$ cat config.mk
export PLATFORM = asap7
export DESIGN_NAME = csa_accum_resolver
export DESIGN_NICKNAME = d
export VERILOG_FILES = /design/src/rtl/csa_accum_resolver.sv
export SDC_FILE = /design/constraint.sdc
export NUM_CORES = 1
export LEC_CHECK = 0
export ABC_CLOCK_PERIOD_IN_PS = 440
export BUFFER_PORTS_ARGS = -buffer_cell BUFx2_ASAP7_75t_R
export CAP_MARGIN = 20
export CORE_MARGIN = 1
export CORE_UTILIZATION = 40
export CORNER = BC
export DETAILED_ROUTE_END_ITERATION = 10
export MAX_ROUTING_LAYER = M5
export PLACE_DENSITY = 0.59
export SLEW_MARGIN = 15
export SYNTH_ARGS = -nofsm -noshare
export SYNTH_HDL_FRONTEND = slang
export SYNTH_SLANG_ARGS = --single-unit
$ cat constraint.sdc
# times in ps, capacitances in fF
create_clock -name clk -period 440 [get_ports clk]
set_input_delay 66 -clock clk [delete_from_list [all_inputs] [get_ports clk]]
set_output_delay 66 -clock clk [all_outputs]
set_load 5 [all_outputs]
$ cat src/rtl/csa_accum_resolver.sv
// csa_accum_resolver: carry-save multi-operand accumulator with a chunked
// multi-cycle carry-propagate resolve stage and a valid/ready result port.
//
// Ports:
//   clk, rst        clock, async active-high reset
//   clr             synchronous clear/abort
//   in_vld/in_rdy   operand handshake; in_dat operand, in_last ends the set
//   out_vld/out_rdy result handshake; out_sum result mod 2^WIDTH
//   out_ovf         sticky overflow of the true set sum
module csa_accum_resolver #(
    parameter int WIDTH = 32,
    parameter int CHUNK = 8
) (
    input  logic             clk,
    input  logic             rst,
    input  logic             clr,
    input  logic             in_vld,
    output logic             in_rdy,
    input  logic [WIDTH-1:0] in_dat,
    input  logic             in_last,
    output logic             out_vld,
    input  logic             out_rdy,
    output logic [WIDTH-1:0] out_sum,
    output logic             out_ovf
);

    localparam int NCH = WIDTH / CHUNK;
    localparam int IW  = (NCH > 1) ? $clog2(NCH) : 1;

    typedef enum logic [1:0] {IDLE, ACC, RESOLVE, DONE} state_t;

    state_t           state_q, state_d;
    logic [WIDTH-1:0] s_q, s_d;
    logic [WIDTH-1:0] c_q, c_d;
    logic [WIDTH-1:0] sum_q, sum_d;
    logic [IW-1:0]    idx_q, idx_d;
    logic             cin_q, cin_d;
    logic             ovf_q, ovf_d;
    logic             vld_q, vld_d;

    logic             accept;
    logic             last_chunk;
    logic [WIDTH-1:0] maj;
    logic [CHUNK:0]   chunk_res;

    assign accept     = in_vld & in_rdy;
    assign last_chunk = (idx_q == IW'(NCH - 1));
    assign maj        = (s_q & c_q) | (s_q & in_dat) | (c_q & in_dat);

    // One CHUNK-wide slice of the final S + C addition, carry rippled
    // between cycles through cin_q.
    assign chunk_res = {1'b0, s_q[idx_q*CHUNK +: CHUNK]}
                     + {1'b0, c_q[idx_q*CHUNK +: CHUNK]}
                     + {{CHUNK{1'b0}}, cin_q};

    // State register
    always_ff @(posedge clk or posedge rst) begin
        if (rst) begin
            state_q <= IDLE;
        end else begin
            state_q <= state_d;
        end
    end

    // Next-state logic
    always_comb begin
        state_d = state_q;
        if (clr) begin
            state_d = IDLE;
        end else begin
            unique case (state_q)
                IDLE:    if (accept) state_d = in_last ? RESOLVE : ACC;
                ACC:     if (accept && in_last) state_d = RESOLVE;
                RESOLVE: if (last_chunk) state_d = DONE;
                DONE:    if (out_rdy) state_d = IDLE;
                default: state_d = IDLE;
            endcase
        end
    end

    // Output logic
    always_comb begin
        in_rdy = (state_q == IDLE) || (state_q == ACC);
    end

    assign out_vld = vld_q;
    assign out_sum = sum_q;
    assign out_ovf = ovf_q;

    // Datapath next-state
    always_comb begin
        s_d   = s_q;
        c_d   = c_q;
        sum_d = sum_q;
        idx_d = idx_q;
        cin_d = cin_q;
        ovf_d = ovf_q;
        vld_d = vld_q;
        if (clr) begin
            // out_sum deliberately survives an abort
            s_d   = '0;
            c_d   = '0;
            idx_d = '0;
            cin_d = 1'b0;
            ovf_d = 1'b0;
            vld_d = 1'b0;
        end else begin
            unique case (state_q)
                IDLE: begin
                    if (accept) begin
                        s_d   = in_dat;
                        c_d   = '0;
                        ovf_d = 1'b0;
                    end
                end
                ACC: begin
                    if (accept) begin
                        s_d   = s_q ^ c_q ^ in_dat;
                        c_d   = {maj[WIDTH-2:0], 1'b0};
                        // bit shifted out of the carry vector is weight 2^WIDTH
                        ovf_d = ovf_q | maj[WIDTH-1];
                    end
                end
                RESOLVE: begin
                    sum_d[idx_q*CHUNK +: CHUNK] = chunk_res[CHUNK-1:0];
                    if (last_chunk) begin
                        idx_d = '0;
                        cin_d = 1'b0;
                        ovf_d = ovf_q | chunk_res[CHUNK];
                        vld_d = 1'b1;
                    end else begin
                        idx_d = idx_q + 1'b1;
                        cin_d = chunk_res[CHUNK];
                    end
                end
                DONE: begin
                    if (out_rdy) vld_d = 1'b0;
                end
                default: ;
            endcase
        end
    end

    // Datapath registers
    always_ff @(posedge clk or posedge rst) begin
        if (rst) begin
            s_q   <= '0;
            c_q   <= '0;
            sum_q <= '0;
            idx_q <= '0;
            cin_q <= 1'b0;
            ovf_q <= 1'b0;
            vld_q <= 1'b0;
        end else begin
            s_q   <= s_d;
            c_q   <= c_d;
            sum_q <= sum_d;
            idx_q <= idx_d;
            cin_q <= cin_d;
            ovf_q <= ovf_d;
            vld_q <= vld_d;
        end
    end

endmodule

==> results of run 1 <==
-- worst max-delay path by stage --
| stage | from | end | slack, ps |
|---|---|---|---|
| floorplan | idx_q[0] | out_sum[15] | 71 |
| global placement | idx_q[0] | out_sum[15] | 77 |
| detailed placement | idx_q[0] | out_sum[15] | 74 |
| CTS | idx_q[0] | out_sum[15] | 70 |
| global route | idx_q[0] | out_sum[31] | 59 |
| finish | idx_q[0] | out_sum[31] | 72 |
-- synthesized netlist by cell type, types with 3 or more instances --
library cell  instances  area share, %
BUFx3                 5           0.40
OA21x2               63            5.9
INVx1               119            4.8
AND3x1                4           0.32
MAJx2                30            3.6
DFFASRHQNx1         102             35
AOI211x1              5           0.80
OR2x2                 8           0.64
AND2x2               31            2.5
NOR2x1               12           0.96
AND4x1               18            1.7
AO211x2               4           0.86
XNOR2x2               3           0.44
FAx1                  5           0.94
OA31x2                4           0.80
NOR3x1                3           0.44
OAI22x1              64            8.6
OA211x2              57            6.1
OAI21x1              23            2.5
NAND2x1              67            5.4
BUFx2                63            4.2
OR3x1                48            3.9
AO21x1               64            5.1
OR4x1                 8           0.75
-- registers in the layout, indices dropped and copies added (netlist names) --
signal   flops
idx_q        2
out_ovf      1
s_q         32
out_vld      1
out_sum     32
c_q         31
cin_q        1
state_q      2
-- through the flow --
step	setup WS (ps)	hold WS [ps]
2_1_floorplan	70.8	37.1
3_3_place_gp	77.1	38.4
3_5_place_dp	74.3	38.5
4_1_cts	70.1	24.1
5_1_grt	59.3	24.4
6_report	71.7	25.7
-- metal layers --
layer	vias up	GRT usage [%]	routed length [um]
M7	-	-	0
M6	0	-	0
M5	0	1.76	53
M4	56	1.64	152
M3	338	16.7	1180
M2	4545	21.1	1020
M1	3012	-	-
-- worst max-delay path, delay by kind of cell, from the launching register on --
kind,cells,cell delay [ps]
buffers and inverters,3,73
flip-flops,1,77
adder cells (fa/ha/maj),3,55
AO/OA/AOI/OAI,3,54
AND/OR/NAND/NOR,4,90
-- cell type report --
cell class / count / area, um^2
Clock inverter: 7 / 1.40
Clock buffer: 9 / 0.919
Tap cell: 120 / 3.50
Tie cell: 102 / 4.46
Fill cell: 1468 / 147
Inverter: 121 / 5.35
Sequential cell: 102 / 38.7
Multi-Input combinational cell: 536 / 58.9
Timing Repair Buffer: 81 / 6.21
-- where the power goes --
part	internal (mW)	switching [mW]	leakage (nW)
Clock	0.0667	0.144	1.40
Combinational	0.394	0.484	46.5
Sequential	0.364	0.0949	10.9
-- kinds of logic after synthesis --
| kind of cell | count (synthesis) |
|---|---|
| AO/OA/AOI/OAI | 291 |
| AND/OR/NAND/NOR | 203 |
| buffers and inverters | 194 |
| flip-flops | 102 |
| adder cells (fa/ha/maj) | 35 |
| XOR/XNOR | 7 |
| other | 1 |
==> flow_summary.toml, run 1 <==
[worst_setup_path]
path_max_fanout = 53
crit_path_start_kind = "register"
critPathArrivalTime_ps = 407
end_kind = "register"
crit_chain = "BUFx6f -> OR3x1 -> OA21x2 -> FAx1 -> FAx1 -> INVx1 -> FAx1 -> INVx1 -> OR3x1 -> AND4x2 -> AOI211x1 -> NOR3x1 -> OA31x2"
critPathSlowestCell = "DFFASRHQNx1"
r2r_slack_ps = 72
slowest_delay_ps = 77
cpMostUsedCell = "FAx1"
crit_type = "reg2reg"
rr_endpoint = "out_sum[31]"
required_ps = 479
reg2regPathDepth = 13
r2r-start = "idx_q[0]"

[placed_design]
io_buffers = 72
post-dp-hpwl_um = 1690
routabilityCongestion = 0.620
place_area_um2 = 117
dpl.cell_count = 1062

[run_status]
status = "complete, no violations"

[global_route]
grt_overflow_total = 0
grt_pass1_wl_um = 3730
grt_max_degree = 103
grt_pass1_vias = 6961
grt_usage_pct = 11.0

[worst_hold_path]
min_to = "s_q[0]"
worstHoldStart = "in_dat[0]"
min_path_type = "in2reg"
hold_depth = 3

[synth]
yosys.area_share.simple_pct = 17.0
avgSynthCellArea_um2 = 0.131
synth_cells = 833
ys_seq_area_share_pct = 35.5
synth_xor_area_share_pct = 1.06
ys_ff_latch = 102
synth.distinct_cells = 40
yosysWarnings = 1
synthFlopType = "DFFASRHQNx1"
synth_fa_ha_area_share_pct = 4.55
synth_compound_area_share_pct = 31.5
synth_comb_area_leader = "compound AO/OA/AOI/OAI gates"
async_flop_share_pct = 100
synth_area_um2 = 109

[clock_network]
cts_made_buffers = 9
clock_sinks = 102
clock_latency_ps = 54
cts_tree = "built"
clkSlewWorstSetupHoldPaths_ps = 26
cts_hold_buf = 0
cts-root-buf = "BUFx4"
cts_setup_buffers = 0
h-tree-depth = 3
cts_resized = 0
clock_path_buffers = 2

[final_layout]
area_delta_synth_final_pct = 9.65
fin_cells = 1078
layout_commonest_cell = "INVx1"
drive_gt1_share_pct = 32.0
mostFrequentLayoutCells = "INVx1, DFFASRHQNx1, TIEHIx1, BUFx2, NAND2x1"
fin_util_pct = 44.8
diodes = 0
stdcell_area_um2 = 119
fin_nets = 996

[drt]
final_antenna_net_count = 0
drc = 0
vias = 7951
dr.pass1.iters = 4
drtIter0Drc = 186
via_per_inst = 7.38
drt_wl_total_um = 2400
wl_per_cell_um = 2.23

[timing]
tns_ps = 0
worstMarginPinSlew_ps = 269
max-slew-margin-rel_pct = 16.1
fin_skew_ps = 6.95
rsz0062_at_grt = "false"
hold_viol = 0
finalMaxSlewViolations = 0
finalCriticalPeriod_ps = 368
min_period_over_period_pct = 83.7
finalSetupViolCount = 0
clock.fmax_mhz = 2720

[floorplan]
die-area_um2 = 342
rows = 60
die_w_um = 18.5
fp.coreArea_um2 = 267
initial_core_util_pct = 40.8
die_y_um = 18.5
ios = 73

[pwr]
finalPower_mw = 1.55
leakagePower_nw = 58.7
p_per_area_nw_per_um2 = 12900
vdd_drop_max_mv = 6.21

[run]
drv_cap = 0
No activity file was read; power rests on OpenSTA's default activity.
==> run 2: changes to the inputs <==
- ABC_CLOCK_PERIOD_IN_PS: 440 -> 335
- PLACE_DENSITY: 0.59 -> 0.61
- clock period: 440 -> 335 ps (I/O delays scaled with it)
==> flow_summary.toml, run 2 (same netlist as run 1, synthesis figures left out) <==
[run_status]
status = "complete, no violations"

[timing]
worstMarginPinSlew_ps = 143
fin_skew_ps = 4.85
finalSetupViolCount = 0
min_period_over_period_pct = 97.3
holdWs_ps = 9.85
tns_ps = 0
hold_viol = 0
max-slew-margin-rel_pct = 55.5
clock.fmax_mhz = 3070
rsz0062_at_grt = "true"
finalMaxSlewViolations = 0
finalCriticalPeriod_ps = 326
setup_slack_ps = 8.98

[worst_setup_path]
r2r-start = "idx_q[0]"
required_ps = 374
critPathArrivalTime_ps = 365
slowest_delay_ps = 55
crit_type = "reg2reg"
critPathSlowestCell = "DFFASRHQNx1"
worstPathBufferInverterCount = 4
crit_chain = "BUFx3 -> BUFx12f -> NAND2x2 -> OA211x2 -> AO21x1 -> FAx1 -> INVx1 -> FAx1 -> INVx1 -> OR3x1 -> AND4x2 -> AOI211x1 -> OA21x2 -> OA31x2"
crit_family = "compound AO/OA/AOI/OAI gates"
end_kind = "register"
crit_path_start_kind = "register"
reg2regPathDepth = 14
rr_endpoint = "out_sum[7]"
path_max_fanout = 6
r2r_slack_ps = 9

[clock_network]
h-tree-depth = 3
clock_path_buffers = 2
cts_hold_buf = 0
cts-root-buf = "BUFx4"
cts_tree = "built"
clock_sinks = 102
cts_made_buffers = 9
clkSlewWorstSetupHoldPaths_ps = 27
clock_latency_ps = 53

[global_route]
grt_pass1_vias = 7004
grt_max_degree = 52
grt_usage_pct = 11.2
grt_overflow_total = 0
grt_pass1_wl_um = 3780

[floorplan]
die_w_um = 18.5
die_y_um = 18.5
die-area_um2 = 342
ios = 73
initial_core_util_pct = 40.8
fp.coreArea_um2 = 267
rows = 60

[worst_hold_path]
hold_depth = 3
worstHoldStart = "in_dat[0]"
min_path_type = "in2reg"
min_to = "s_q[0]"

[final_layout]
mostFrequentLayoutCells = "INVx1, DFFASRHQNx1, TIEHIx1, BUFx2, NAND2x1"
fin_nets = 1024
diodes = 0
area_delta_synth_final_pct = 12.6
fill_cells = 1451
layout_commonest_cell = "INVx1"
drive_gt1_share_pct = 34.2

[drt]
final_antenna_net_count = 0
drt_wl_total_um = 2450
vias = 8075
wirelength_m2_um = 1020
dr.pass1.iters = 4
drc = 0
wl_per_cell_um = 2.22
wl_m3_um = 1190
drtIter0Drc = 215
wl_m4_um = 187
via_per_inst = 7.30

[pwr]
vdd_drop_max_mv = 7.34
p_per_area_nw_per_um2 = 17000
leakagePower_nw = 62.7

[placed_design]
post-dp-hpwl_um = 1770
dp_slack_ps = 3.01
io_buffers = 72
routabilityCongestion = 0.635

[run]
drv_cap = 0
-- run 2: cell types whose count changed in the layout (fill, tap and decap cells not counted), moves of 2 or more --
cell,previous run,this run
BUFx3,6,28
BUFx6f,3,6
CKINVDCx6p67,1,3
INVx5,4,2
NAND2x1,67,65
NAND2x2,0,2
-- run 2: worst register-to-register path, stage delays in order (launching register included) --
cell	delay [ps]
DFFASRHQNx1	55
BUFx3	24
BUFx12f	16
NAND2x2	5
OA211x2	26
AO21x1	20
FAx1	18
INVx1	15
FAx1	20
INVx1	14
OR3x1	21
AND4x2	15
AOI211x1	16
OA21x2	26
OA31x2	24
-- run 2: cell type report --
cell class                 instances  area (um^2)  share of cell area [%]
multi-input combinational        536         59.1                    48.2
sequential                       102         38.7                    31.5
timing repair buffer             109         9.01                    7.35
inverter                         121         5.35                    4.36
tie                              102         4.46                    3.64
tap                              120         3.50                    2.85
clock inverter                     7         1.66                    1.36
clock buffer                       9        0.919                   0.749
-- run 2: where the power goes --
part	internal, mW	switching (mW)
combinational	0.552	0.668
sequential	0.477	0.107
clock	0.0880	0.194
-- run 2: how the worst max path moves through the flow --
stage                   from           to  slack, ps  cells after the start
finish              idx_q[0]   out_sum[7]          9                     14
global route        idx_q[0]  out_sum[15]         -3                     14
CTS                 idx_q[0]  out_sum[31]          1                     14
detailed placement  idx_q[0]  out_sum[31]          3                     14
global placement    idx_q[0]  out_sum[31]          7                     14
floorplan           idx_q[0]  out_sum[31]        -11                     17
-- run 2: through the flow --
| stage | std cells | util (%) | power (mW) | area, um^2 |
|---|---|---|---|---|
| 6_report | 1106 | 46.0 | 2.09 | 123 |
| 5_1_grt | 1106 | 46.0 | 2.16 | 123 |
| 4_1_cts | 1098 | 45.6 | 2.07 | 122 |
| 3_5_place_dp | 1081 | 44.6 | 1.79 | 119 |
| 3_3_place_gp | 1081 | 44.6 | 1.79 | 119 |
| 2_1_floorplan | 934 | - | 1.64 | 114 |
-- run 2: timing repair --
item,4_1_cts,5_1_grt
gates cloned,0,3
resized for setup,0,6
setup buffers,1,5
endpoints found under the hold margin,0,0
setup endpoints to repair,1,8
pin swaps,0,8
-- run 2: metal layers --
| metal | share of wire [%] | vias up | global-route usage (%) |
|---|---|---|---|
| M7 | 0 | - | - |
| M2 | 42 | 4571 | 21.5 |
| M1 | - | 3067 | - |
| M4 | 7.6 | 50 | 1.80 |
| M6 | 0 | 0 | - |
| M5 | 2.1 | 0 | 1.68 |
| M3 | 49 | 387 | 16.8 |
